$ cat config.mk
export PLATFORM = ihp-sg13g2
export DESIGN_NAME = cpu_ctrl_fsm
export DESIGN_NICKNAME = d
export VERILOG_FILES = /design/src/rtl/cpu_pkg.sv /design/src/rtl/cpu_ctrl_decode.sv /design/src/rtl/cpu_ctrl_fsm.sv
export SDC_FILE = /design/constraint.sdc
export NUM_CORES = 1
export LEC_CHECK = 0
export CORE_AREA = 18 18 81 84
export DETAILED_ROUTE_END_ITERATION = 6
export DIE_AREA = 0 0 99 102
export DONT_BUFFER_PORTS = 1
export GPL_TIMING_DRIVEN = 1
export PLACE_DENSITY = 0.3
export SLEW_MARGIN = 20
export SYNTH_ARGS = -nofsm -noshare
export SYNTH_HDL_FRONTEND = slang
export SYNTH_HIERARCHICAL = 1
export SYNTH_SLANG_ARGS = --single-unit
export TNS_END_PERCENT = 100
$ cat constraint.sdc
create_clock -name clk -period 0.8 [get_ports clk]
set_input_delay 0.12 -clock clk [delete_from_list [all_inputs] [get_ports clk]]
set_output_delay 0.12 -clock clk [all_outputs]
set_load 0.03 [all_outputs]
$ cat src/rtl/cpu_pkg.sv
// Shared definitions for the 8-bit RISC CPU controller: opcodes, phase encodings,
// strobe bundle and ALU-group membership.
package cpu_pkg;

  localparam int unsigned OPCODE_W = 3;
  localparam int unsigned STATE_W  = 4;

  localparam logic [OPCODE_W-1:0] OP_HLT  = 3'b000;
  localparam logic [OPCODE_W-1:0] OP_SKZ  = 3'b001;
  localparam logic [OPCODE_W-1:0] OP_ADD  = 3'b010;
  localparam logic [OPCODE_W-1:0] OP_ANDD = 3'b011;
  localparam logic [OPCODE_W-1:0] OP_XORR = 3'b100;
  localparam logic [OPCODE_W-1:0] OP_LDA  = 3'b101;
  localparam logic [OPCODE_W-1:0] OP_STO  = 3'b110;
  localparam logic [OPCODE_W-1:0] OP_JMP  = 3'b111;

  typedef enum logic [STATE_W-1:0] {
    S0     = 4'd0,
    S1     = 4'd1,
    S2     = 4'd2,
    S3     = 4'd3,
    S4     = 4'd4,
    S5     = 4'd5,
    S6     = 4'd6,
    S7     = 4'd7,
    HALTED = 4'd8
  } state_e;

  typedef struct packed {
    logic rd;
    logic wr;
    logic load_ir;
    logic inc_pc;
    logic load_pc;
    logic load_acc;
    logic datactl_ena;
    logic halt;
  } strobe_t;

  function automatic logic is_alu(input logic [OPCODE_W-1:0] op);
    return (op == OP_ADD) || (op == OP_ANDD) || (op == OP_XORR);
  endfunction

endpackage

$ cat src/rtl/cpu_ctrl_decode.sv
// Combinational (state, opcode, zero, ena) -> datapath strobe decoder.
// HALTED asserts halt independent of ena; every other strobe is gated by ena.
module cpu_ctrl_decode
  import cpu_pkg::*;
(
  input  state_e                state,
  input  logic [OPCODE_W-1:0]   opcode,
  input  logic                  zero,
  input  logic                  ena,
  output strobe_t               strobes_c
);

  logic acc_rd;
  assign acc_rd = is_alu(opcode) || (opcode == OP_LDA);

  always_comb begin
    strobes_c = '0;
    if (state == HALTED) begin
      strobes_c.halt = 1'b1;
    end else if (ena) begin
      case (state)
        S0: begin
          strobes_c.rd      = 1'b1;
          strobes_c.load_ir = 1'b1;
        end
        S1: begin
          strobes_c.rd      = 1'b1;
          strobes_c.load_ir = 1'b1;
          strobes_c.inc_pc  = 1'b1;
        end
        S3: begin
          if (opcode == OP_HLT) strobes_c.halt   = 1'b1;
          else                  strobes_c.inc_pc = 1'b1;
        end
        S4: begin
          if (acc_rd)                strobes_c.rd          = 1'b1;
          else if (opcode == OP_STO) strobes_c.datactl_ena = 1'b1;
          else if (opcode == OP_JMP) strobes_c.load_pc     = 1'b1;
        end
        S5: begin
          if (acc_rd) begin
            strobes_c.rd       = 1'b1;
            strobes_c.load_acc = 1'b1;
          end else if (opcode == OP_STO) begin
            strobes_c.datactl_ena = 1'b1;
            strobes_c.wr          = 1'b1;
          end else if (opcode == OP_JMP) begin
            strobes_c.load_pc = 1'b1;
          end
        end
        // Bus driver stays on one cycle past wr; taken SKZ skips the next instruction.
        S6: begin
          if (opcode == OP_STO)              strobes_c.datactl_ena = 1'b1;
          else if (opcode == OP_SKZ && zero) strobes_c.inc_pc      = 1'b1;
        end
        S7: begin
          if (opcode == OP_SKZ && zero) strobes_c.inc_pc = 1'b1;
        end
        default: ;
      endcase
    end
  end

endmodule

$ cat src/rtl/cpu_ctrl_fsm.sv
// Instruction-sequencing FSM: eight-phase fetch/decode/execute/write-back cycle.
// Optional single-step gating of the fetch phase under CPU_CTRL_SINGLE_STEP_EN.
module cpu_ctrl_fsm
  import cpu_pkg::*;
(
  input  logic                clk,
  input  logic                rst_n,
  input  logic                ena,
`ifdef CPU_CTRL_SINGLE_STEP_EN
  input  logic                step,
`endif
  input  logic [OPCODE_W-1:0] opcode,
  input  logic                zero,
  output logic [STATE_W-1:0]  state,
  output logic                rd,
  output logic                wr,
  output logic                load_ir,
  output logic                inc_pc,
  output logic                load_pc,
  output logic                load_acc,
  output logic                datactl_ena,
  output logic                halt
);

  state_e  state_q;
  strobe_t strobes_c;
  logic    run_c;

  // Strobes are silenced during reset; in step mode S0 only proceeds on a step.
`ifdef CPU_CTRL_SINGLE_STEP_EN
  assign run_c = rst_n && ena && ((state_q != S0) || step);
`else
  assign run_c = rst_n && ena;
`endif

  always_ff @(posedge clk or negedge rst_n) begin
    if (!rst_n) begin
      state_q <= S0;
    end else if (run_c) begin
      case (state_q)
        S3:      state_q <= (opcode == OP_HLT) ? HALTED : S4;
        S7:      state_q <= S0;
        HALTED:  state_q <= HALTED;
        default: state_q <= state_e'(state_q + STATE_W'(1));
      endcase
    end
  end

  cpu_ctrl_decode u_decode (
    .state     (state_q),
    .opcode    (opcode),
    .zero      (zero),
    .ena       (run_c),
    .strobes_c (strobes_c)
  );

  assign state       = state_q;
  assign rd          = strobes_c.rd;
  assign wr          = strobes_c.wr;
  assign load_ir     = strobes_c.load_ir;
  assign inc_pc      = strobes_c.inc_pc;
  assign load_pc     = strobes_c.load_pc;
  assign load_acc    = strobes_c.load_acc;
  assign datactl_ena = strobes_c.datactl_ena;
  assign halt        = strobes_c.halt;

endmodule

==> results of run 1 <==
## power by group through the flow
stage	clock network, µW	logic, µW	registers, µW
2_1_floorplan	0	10.8	266
3_3_place_gp	0	14.9	266
3_5_place_dp	0	14.3	266
4_1_cts	145	14.9	264
5_1_grt	159	16.2	264
6_report	140	15.1	264
## worst min path at each step
stage	cells past startpoint	to
2_1_floorplan	0	state[3]
3_3_place_gp	0	state[3]
3_5_place_dp	0	state[3]
4_1_cts	0	state[3]
5_1_grt	0	state[3]
6_report	0	state[3]
## stage by stage
stage          setup TNS (ns)  total power (µW)
2_1_floorplan          -0.211               277
3_3_place_gp          -0.0372               281
3_5_place_dp          -0.0322               281
4_1_cts                -0.818               423
5_1_grt                 -1.33               439
6_report               -0.735               419
## cells in the mapped netlist
| cell | n | area [µm²] |
|---|---|---|
| and4_1 | 1 | 14.5 |
| nand3b_1 | 1 | 12.7 |
| a22oi_1 | 1 | 10.8 |
| nor3_1 | 2 | 18.1 |
| nand4_1 | 2 | 21.8 |
| nor3_2 | 1 | 16.3 |
| inv_1 | 3 | 16.3 |
| nand2b_1 | 4 | 36.3 |
| nor2b_1 | 2 | 18.1 |
| a21o_1 | 1 | 12.7 |
| o21ai_1 | 2 | 18.1 |
| nor2b_2 | 1 | 12.7 |
| mux2_2 | 1 | 20.0 |
| and2_1 | 3 | 27.2 |
| a21oi_1 | 4 | 36.3 |
| dfrbpq_1 | 4 | 196 |
| nor2_1 | 2 | 14.5 |
| nand2_1 | 3 | 21.8 |
| nand3_1 | 1 | 9.07 |
| xnor2_1 | 2 | 29.0 |
| nor4_1 | 2 | 21.8 |
| nand2b_2 | 1 | 14.5 |
## routing by layer
layer | vias to the layer above | track usage | part of all wire | wire length, µm
Metal1 | 218 | - | - | -
Metal2 | 174 | 0.0616 | 0.52 | 919
Metal3 | 0 | 0.0442 | 0.47 | 832
Metal4 | 0 | 0 | 0 | 0
Metal5 | - | 0 | 0 | 0
## logic make-up (layout without fill, tap and decap cells)
kind of cell | Yosys count | in the layout | synth area share
simple gates | 26 | 26 | 0.433
compound gates | 8 | 8 | 0.130
flops | 4 | 4 | 0.327
buf+inv | 3 | 33 | 0.0273
xor+xnor | 2 | 2 | 0.0485
mux | 1 | 1 | 0.0333
## area by class of cell
cell class                      count  area [µm²]  share of cell area
Inverter                            3        16.3              0.0161
Sequential cell                     4         203               0.200
Timing Repair Buffer               26         314               0.309
Clock buffer                        4        34.5              0.0340
Multi-Input combinational cell     37         446               0.440
## timing repair
| action | CTS | global route |
|---|---|---|
| endpoints found under the hold margin | 0 | 0 |
| pin swaps | 6 | 5 |
| setup buffers | 4 | 5 |
| gates resized for setup | 2 | 8 |
| setup endpoints to repair | 10 | 11 |
## layout by cell type, fill, tap and decap left out
master    instances
and2_1            3
nor2b_1           1
a21oi_1           1
a22oi_1           1
a21oi_2           3
buf_4             1
nand3_1           1
o21ai_1           2
dfrbpq_2          4
buf_2             5
nor2_1            1
buf_1            17
nand2_1           3
nor2_2            1
xnor2_1           2
nand2b_2          1
nand2b_1          4
nor4_2            2
and4_1            1
nand4_1           2
a21o_1            1
buf_8             7
inv_1             3
nor2b_2           2
nand3b_1          1
mux2_2            1
nor3_2            3
## critical path: cells and delay by family (launching register included)
family / cells / cell delay [ns]
flops: 1 / 0.21
buf+inv: 2 / 0.22
simple gates: 2 / 0.25
==> flow_summary_export.csv, run 1 <==
group,metric,value,unit
critical_path,timing.rr.start,"state[0]",
critical_path,rrSetupSlack,0.01,ns
yosys,yosys_register_bits,4,
layout,final_area,1010,µm²
yosys,yosysUniqueCellTypes,22,
critical_path,crit_chain,"nand3_1 -> buf_4 -> nor4_2 -> buf_8",
clock_network,clock_latency,0.14,ns
clock_network,cts_sinks,4,
clock_network,clockBufferDepth,2,
timing,slew_viol_final,0,
place,hpwl,1.39,mm
yosys,synth.yosys.seq_area_share,0.327,
clock_network,cts_root_buf,"buf_2",
layout,drive_gt1_frac,0.405,
route,vias_per_cell,5.30,
critical_path,r2r_end,"state[2]",
die,dieWidth,99,µm
clock_network,path_clk_slew,0.03,ns
die,die_area,10100,µm²
timing,worstMarginPinSlew,0.166,ns
global_route,grt_pass1_vias,433,
clock_network,cts_buffers,3,
power_and_ir_drop,power.density,413,nW/µm²
timing,finalHoldWorstSlack,0.0753,ns
global_route,grt_pass1_wl,2.77,mm
outcome,violations,"negative setup slack",
critical_path,worstSetupEndpointType,"output port",
critical_path,critPathCapture,"datactl_ena",
critical_path,reg2reg_depth,3,
place,gp_congestion,0.506,
yosys,synth_area,599,µm²
timing,rsz0062_at_grt,"yes",
critical_path,critical_path_class,"flop to output port",
power_and_ir_drop,combPwrFrac,0.036,
layout,final_core_util,0.253,
power_and_ir_drop,netSwitchingFraction,0.142,
power_and_ir_drop,p_seq_frac,0.631,
global_route,grt_max_degree,9,
power_and_ir_drop,p_int,359,µW
job,cap_violations,0,
timing,max_freq,1070,MHz
place,place_area,865,µm²
route,dr.pass1.iters,2,
global_route,grt.total_usage,0.0261,
layout,area_delta_synth_final,69.4,%
timing,drv_fanout,0,
route,drc,0,
layout,fillers,300,
yosys,syn_area_per_cell,13.6,µm²
die,fp.dieH,102,µm
global_route,antenna_found_initial,0,
layout,fin_cells,74,
power_and_ir_drop,switching_power,59.7,µW
power_and_ir_drop,p_leak,0.190,µW
timing,period_minus_slack,0.936,ns
route,wl,1.75,mm
critical_path,worstPathMaxFanout,5,
route,vias,392,
timing,worst_slack,-0.136,ns
yosys,synth_nets,51,
hold_path,min_path_type,"primary input to async pin",
critical_path,cp.required,0.68,ns
power_and_ir_drop,clockPowerShare,0.333,
yosys,ys_warn_count,4,
critical_path,cp_slowest_cell,"dfrbpq_2",
place,dp_worst_setup_slack,-0.0287,ns
clock_network,h-tree-depth,1,
power_and_ir_drop,ir_drop,5.64,mV
place,io_buffer_count,0,
critical_path,cp.arrival,0.82,ns
critical_path,worst_setup_path_start_kind,"flop",
timing,finalHoldViolCount,0,
route,drtIter0Drc,3,
critical_path,startpoint,"state[2]",
die,core,4010,µm²
timing,finalCritPeriodShare,1.17,
die,initial_core_util,0.149,
route,ant_nets,0,
timing,setup_violations,8,
route,wl_per_cell,23.7,µm
timing,worst_clock_skew,0.00579,ns
layout,num_antenna_cells,0,
critical_path,cpPeakStageDelay,0.21,ns
outcome,status,"finished, violations left",
die,rows,17,
place,place_inst,61,
layout,largest_register_ffs,4,
global_route,overflow,0,
yosys,synth_cells,44,
layout,fin_nets,82,
clock_network,cts_hold_buf,0,
die,tap_cells,0,
die,ios,19,
clock_network,cts_tree,"done",
timing,relSlewSlack,0.934,
Power figures use the tool's default switching activity.
==> run 2: changes to the inputs <==
--- a/config.mk
+++ b/config.mk
@@ -6,6 +6,7 @@
 export NUM_CORES = 1
 export LEC_CHECK = 0
 export CORE_AREA = 18 18 81 84
+export CTS_BUF_LIST = sg13g2_buf_8
 export DETAILED_ROUTE_END_ITERATION = 6
 export DIE_AREA = 0 0 99 102
 export DONT_BUFFER_PORTS = 1
==> run 2 against run 1 <==
Net effect:
- the flow still finishes with violations (negative setup slack)
- register-to-register slack about the same
- cell area increased by 5.9%
- hold slack improved by 0.022 ns
- via count decreased by 0.77%
- highest routed layer is now Metal4
==> flow_summary_export.csv, run 2 (same netlist as run 1, synthesis figures left out) <==
group,metric,value,unit
clock_network,cts_buffers,3,
layout,mostFrequentLayoutCells,"buf_1 (14), buf_8 (10)",
route,drc,0,
clock_network,clockBufferDepth,2,
layout,final_common_cell,"buf_1",
clock_network,path_clk_slew,0.02,ns
route,wl_per_cell,24.1,µm
clock_network,clock_latency,0.12,ns
critical_path,reg2reg_depth,3,
timing,finalCritPeriodShare,1.13,
critical_path,cpPeakStageDelay,0.20,ns
clock_network,cts_hold_buf,0,
critical_path,cp.required,0.68,ns
timing,worstMarginPinSlew,0.166,ns
die,ios,19,
layout,fin_nets,83,
timing,slew_viol_final,0,
outcome,status,"finished, violations left",
die,die_area,10100,µm²
power_and_ir_drop,p_total,634,µW
power_and_ir_drop,p_leak,0.187,µW
place,dp_worst_setup_slack,-0.0287,ns
route,vias_per_cell,5.19,
critical_path,startpoint,"state[2]",
place,gp_congestion,0.506,
global_route,grt_max_degree,8,
route,wl_metal2,966,µm
critical_path,worstPathMaxFanout,5,
timing,finalHoldViolCount,0,
global_route,grt_pass1_vias,446,
layout,largest_register_ffs,4,
hold_path,min_path_type,"primary input to async pin",
route,wl_metal3,830,µm
route,wl,1.81,mm
critical_path,cp_num_buf_inv,2,
place,hpwl,1.39,mm
timing,worst_clock_skew,0.00125,ns
route,dr.pass1.iters,2,
power_and_ir_drop,power.density,590,nW/µm²
job,cap_violations,0,
timing,max_freq,1110,MHz
die,tap_cells,0,
route,drtIter0Drc,11,
layout,num_antenna_cells,0,
critical_path,cp_slowest_cell,"dfrbpq_2",
critical_path,crit_chain,"nand3_1 -> buf_4 -> nor4_2 -> buf_8",
clock_network,cts_root_buf,"buf_8",
layout,drive_gt1_frac,0.440,
die,rows,17,
timing,setup_violations,7,
timing,relSlewSlack,0.934,
power_and_ir_drop,ir_drop,5.65,mV
critical_path,worstSetupEndpointType,"output port",
global_route,overflow,0,
critical_path,critPathCapture,"datactl_ena",
critical_path,r2r_end,"state[2]",
die,initial_core_util,0.149,
clock_network,cts_sinks,4,
timing,worst_slack,-0.104,ns
critical_path,worst_setup_path_start_kind,"flop",
place,io_buffer_count,0,
clock_network,cts_tree,"done",
die,fp.dieH,102,µm
global_route,grt_pass1_wl,2.89,mm
critical_path,critical_path_class,"flop to output port",
die,core,4010,µm²
critical_path,crit_cells,4,
global_route,grt.total_usage,0.0277,
outcome,violations,"negative setup slack",
layout,fillers,301,
timing,period_minus_slack,0.904,ns
route,vias,389,
layout,area_delta_synth_final,79.4,%
route,ant_nets,0,
route,top_layer,"Metal4",
route,metal4_length,8,µm
timing,rsz0062_at_grt,"yes",
critical_path,rrSetupSlack,0.01,ns
critical_path,cp.arrival,0.78,ns
critical_path,path_delay_family,"simple AND/OR/NAND/NOR gates",
global_route,antenna_found_initial,0,
timing,drv_fanout,0,
clock_network,h-tree-depth,1,
die,dieWidth,99,µm
critical_path,timing.rr.start,"state[0]",
==> run 2: changes by cell type in the layout (fill, tap and decap cells not counted), sizes merged <==
cell	delta
inv	+1
==> run 2: metrics by stage <==
step | util | hold WS (ns) | cells | cell area [µm²] | setup TNS, ns
after global placement | 0.216 | 0.220 | 61 | 865 | -0.0372
after global routing | 0.268 | 0.0936 | 75 | 1070 | -1.04
after detailed placement | 0.216 | 0.220 | 61 | 865 | -0.0322
after CTS | 0.257 | 0.0963 | 73 | 1030 | -0.496
final | 0.268 | 0.0973 | 75 | 1070 | -0.506
after floorplan | - | 0.217 | 44 | 651 | -0.211
==> run 2: how the worst min path moves through the flow <==
| stage | from | to | slack (ns) | cells past startpoint |
|---|---|---|---|---|
| global route | rst_n | state[3] | 0.09 | 0 |
| global placement | rst_n | state[3] | 0.22 | 0 |
| detailed placement | rst_n | state[3] | 0.22 | 0 |
| finish | rst_n | state[3] | 0.1 | 0 |
| CTS | rst_n | state[3] | 0.1 | 0 |
| floorplan | rst_n | state[3] | 0.22 | 0 |
==> run 2: cell type report <==
class	count	area (µm²)	area share
clock buffers	3	70.8	0.0659
multi-input cells	37	446	0.416
flip-flops and latches	4	203	0.189
clock inverters	1	5.44	0.00507
repair buffers	27	332	0.309
inverters	3	16.3	0.0152
==> run 2: what timing repair did <==
action / 4_1_cts / 5_1_grt
endpoints found under the setup margin: 9 / 12
cloned: 0 / 0
resized for setup: 7 / 5
pin swaps: 7 / 7
endpoints found under the hold margin: 0 / 0
setup buffers: 8 / 2
==> run 2: routing by layer <==
layer,vias up,GRT usage
Metal3,2,0.0461
Metal2,167,0.0668
Metal5,-,0
Metal4,0,0
Metal1,220,-
==> run 2: power breakdown <==
part / switching, µW / internal [µW] / total [µW]
sequential: 0 / 265 / 265
combinational: 7.20 / 7.64 / 14.8
clock: 76.0 / 278 / 354
total: 83.2 / 551 / 634
==> run 3: changes to the inputs <==
--- a/config.mk
+++ b/config.mk
@@ -5,13 +5,14 @@
 export SDC_FILE = /design/constraint.sdc
 export NUM_CORES = 1
 export LEC_CHECK = 0
+export ABC_AREA = 1
 export CORE_AREA = 18 18 81 84
 export CTS_BUF_LIST = sg13g2_buf_8
 export DETAILED_ROUTE_END_ITERATION = 6
 export DIE_AREA = 0 0 99 102
 export DONT_BUFFER_PORTS = 1
 export GPL_TIMING_DRIVEN = 1
-export PLACE_DENSITY = 0.3
+export PLACE_DENSITY = 0.33
 export SLEW_MARGIN = 20
 export SYNTH_ARGS = -nofsm -noshare
 export SYNTH_HDL_FRONTEND = slang
==> run 3 against run 2 <==
Net effect:
- the flow still finishes with violations (negative setup slack)
- setup slack improved by 0.011 ns
- hold slack about the same
- non-clock buffer count increased by 2
- via count increased by 41%
- cell area increased by 16%
- cell count increased by 31%
- clock power about the same
- maximum frequency increased by 1.3%
- critical path depth increased by 1
- first-iteration DRC count increased by 82%
- critical endpoint is now load_pc
==> flow_summary_export.csv, run 3 <==
group,metric,value,unit
route,dr.pass1.iters,4,
timing,relSlewSlack,0.931,
route,vias_per_cell,5.59,
power_and_ir_drop,netSwitchingFraction,0.388,
power_and_ir_drop,clockPowerShare,0.192,
clock_network,cts_sinks,4,
timing,rsz0062_at_grt,"yes",
yosys,ys_top_cells_by_count,"nand2_1 (12), nor2_1 (8), nand2_2 (7), inv_1 (6), nor3_1 (5)",
global_route,grt_max_degree,8,
yosys,synth_top_cell_area_share,0.256,
route,wl,2.23,mm
timing,setup_tns,-0.704,ns
place,gp_congestion,0.500,
yosys,synth.yosys.seq_area_share,0.256,
outcome,status,"finished, violations left",
clock_network,clockBufferDepth,2,
clock_network,clock_latency,0.12,ns
yosys,yosys_register_bits,4,
die,initial_core_util,0.191,
job,cap_violations,0,
timing,setup_violations,12,
global_route,antenna_found_initial,0,
global_route,overflow,0,
power_and_ir_drop,p_leak,0.178,µW
clock_network,path_clk_slew,0.02,ns
layout,final_core_util,0.310,
power_and_ir_drop,combPwrFrac,0.532,
yosys,synth_area,766,µm²
critical_path,critical_path_class,"flop to output port",
layout,area_delta_synth_final,62.1,%
die,rows,17,
outcome,violations,"negative setup slack",
route,vias,548,
critical_path,worst_setup_path_start_kind,"flop",
die,die_area,10100,µm²
timing,finalHoldViolCount,0,
power_and_ir_drop,power.density,1470,nW/µm²
route,wl_metal3,1.03,mm
critical_path,cp_num_buf_inv,3,
layout,mostFrequentLayoutCells,"buf_1 (17), nand2_2 (11), nand2_1 (8), buf_8 (8), buf_2 (7)",
yosys,synthTopCellsByArea,"dfrbpq_1 (26%), nand2_1 (11%), nand2_2 (10%)",
critical_path,cp_slowest_cell,"dfrbpq_2",
timing,slew_viol_final,0,
layout,largest_register_ffs,4,
layout,final_common_cell,"buf_1",
route,wl_metal2,1.10,mm
place,io_buffer_count,0,
layout,fin_cells,98,
critical_path,crit_chain,"inv_4 -> nand4_1 -> buf_2 -> nor3_2 -> buf_8",
timing,max_freq,1120,MHz
power_and_ir_drop,p_int,1120,µW
die,ios,19,
clock_network,cts_tree,"done",
route,ant_nets,0,
yosys,yosysMostFrequentCell,"nand2_1",
critical_path,worstSetupEndpointType,"output port",
route,drc,0,
critical_path,path_delay_family,"buffers and inverters",
place,hpwl,1.66,mm
route,wl_per_cell,22.7,µm
yosys,yosysUniqueCellTypes,21,
layout,fin_nets,107,
layout,drive_gt1_frac,0.571,
die,dieWidth,99,µm
yosys,ys_warn_count,4,
timing,drv_fanout,0,
yosys,yosysTopAreaCell,"dfrbpq_1",
yosys,synth_ff_type,"dfrbpq_1",
global_route,grt_pass1_vias,511,
clock_network,cts_root_buf,"buf_8",
global_route,grt_pass1_wl,3.32,mm
timing,finalCritPeriodShare,1.12,
place,place_inst,81,
layout,fillers,293,
yosys,synth_nets,73,
yosys,synth_cells,66,
die,tap_cells,0,
power_and_ir_drop,switching_power,710,µW
timing,worst_slack,-0.0931,ns
place,dp_worst_setup_slack,-0.0358,ns
critical_path,cpPeakStageDelay,0.21,ns
yosys,syn_area_per_cell,11.6,µm²
place,place_area,996,µm²
power_and_ir_drop,ir_drop,10.4,mV
clock_network,cts_buffers,3,
route,drtIter0Drc,20,
route,metal4_length,89,µm
global_route,grt.total_usage,0.0316,
hold_path,min_path_type,"primary input to async pin",
critical_path,worstPathMaxFanout,5,
clock_network,h-tree-depth,1,
timing,period_minus_slack,0.893,ns
critical_path,cp.required,0.68,ns
critical_path,cp.arrival,0.77,ns
layout,final_area,1240,µm²
timing,worst_clock_skew,0.000667,ns
power_and_ir_drop,p_seq_frac,0.276,
die,core,4010,µm²
die,fp.dieH,102,µm
layout,num_antenna_cells,0,
timing,worstMarginPinSlew,0.173,ns
-- run 3: cell count changes in the layout (fill, tap and decap cells not counted), moves of 3 or more --
cell | before | now
buf_1 | 14 | 17
nor3_2 | 3 | 6
and2_1 | 3 | 0
nand2b_1 | 4 | 0
nand2_1 | 3 | 8
inv_2 | 0 | 6
nor2_1 | 1 | 6
inv_4 | 0 | 4
nand2_2 | 0 | 11
buf_2 | 4 | 7
-- run 3: routing by layer --
layer,vias up,part of all wire,track usage
Metal5,-,0,0
Metal4,0,0.040,0
Metal3,16,0.46,0.0543
Metal2,252,0.50,0.0738
Metal1,280,-,-
-- run 3: final timing paths --
path	slack, ns	startpoint	endpoint	depth (start not counted)
setup / recovery	-0.09	state[1]	load_pc	5
hold / removal	0.1	rst_n	state[3]	0
setup reg to reg	-0.07	state[1]	state[2]	8
hold reg to reg	0.48	state[3]	state[3]	4
max in group asynchronous	0.68	rst_n	state[2]	0
min in group clk	0.19	opcode[1]	state[3]	3
-- run 3: kinds of logic after synthesis --
| kind of cell | Yosys count | share of synthesized area |
|---|---|---|
| AO/OA/AOI/OAI | 5 | 0.0734 |
| flip-flops | 4 | 0.256 |
| XOR/XNOR | 1 | 0.0190 |
| buffers and inverters | 12 | 0.114 |
| AND/OR/NAND/NOR | 44 | 0.538 |
-- run 3: cell type report --
class	count	area (µm²)	share of cell area
inverters	12	98.0	0.0789
repair buffers	29	305	0.246
multi-input cells	50	564	0.455
flip-flops and latches	4	203	0.164
clock buffers	3	70.8	0.0570
-- run 3: what timing repair did --
action | 4_1_cts | 5_1_grt
setup buffers | 7 | 7
hold buffers | 0 | 0
pin swaps | 6 | 5
resized for setup | 9 | 10
setup endpoints to repair | 8 | 13
-- run 3: metrics by stage --
step | total power (µW) | hold WS [ns]
after global routing | 1950 | 0.0907
after floorplan | 967 | 0.217
after global placement | 1290 | 0.220
final | 1830 | 0.0970
after detailed placement | 1270 | 0.219
after CTS | 1720 | 0.0955
-- run 3: power groups by stage --
stage          clock network, µW  registers (µW)  logic (µW)
2_1_floorplan                  0             626         341
3_3_place_gp                   0             523         763
3_5_place_dp                   0             523         744
4_1_cts                      355             508         860
5_1_grt                      374             512        1060
6_report                     351             504         974
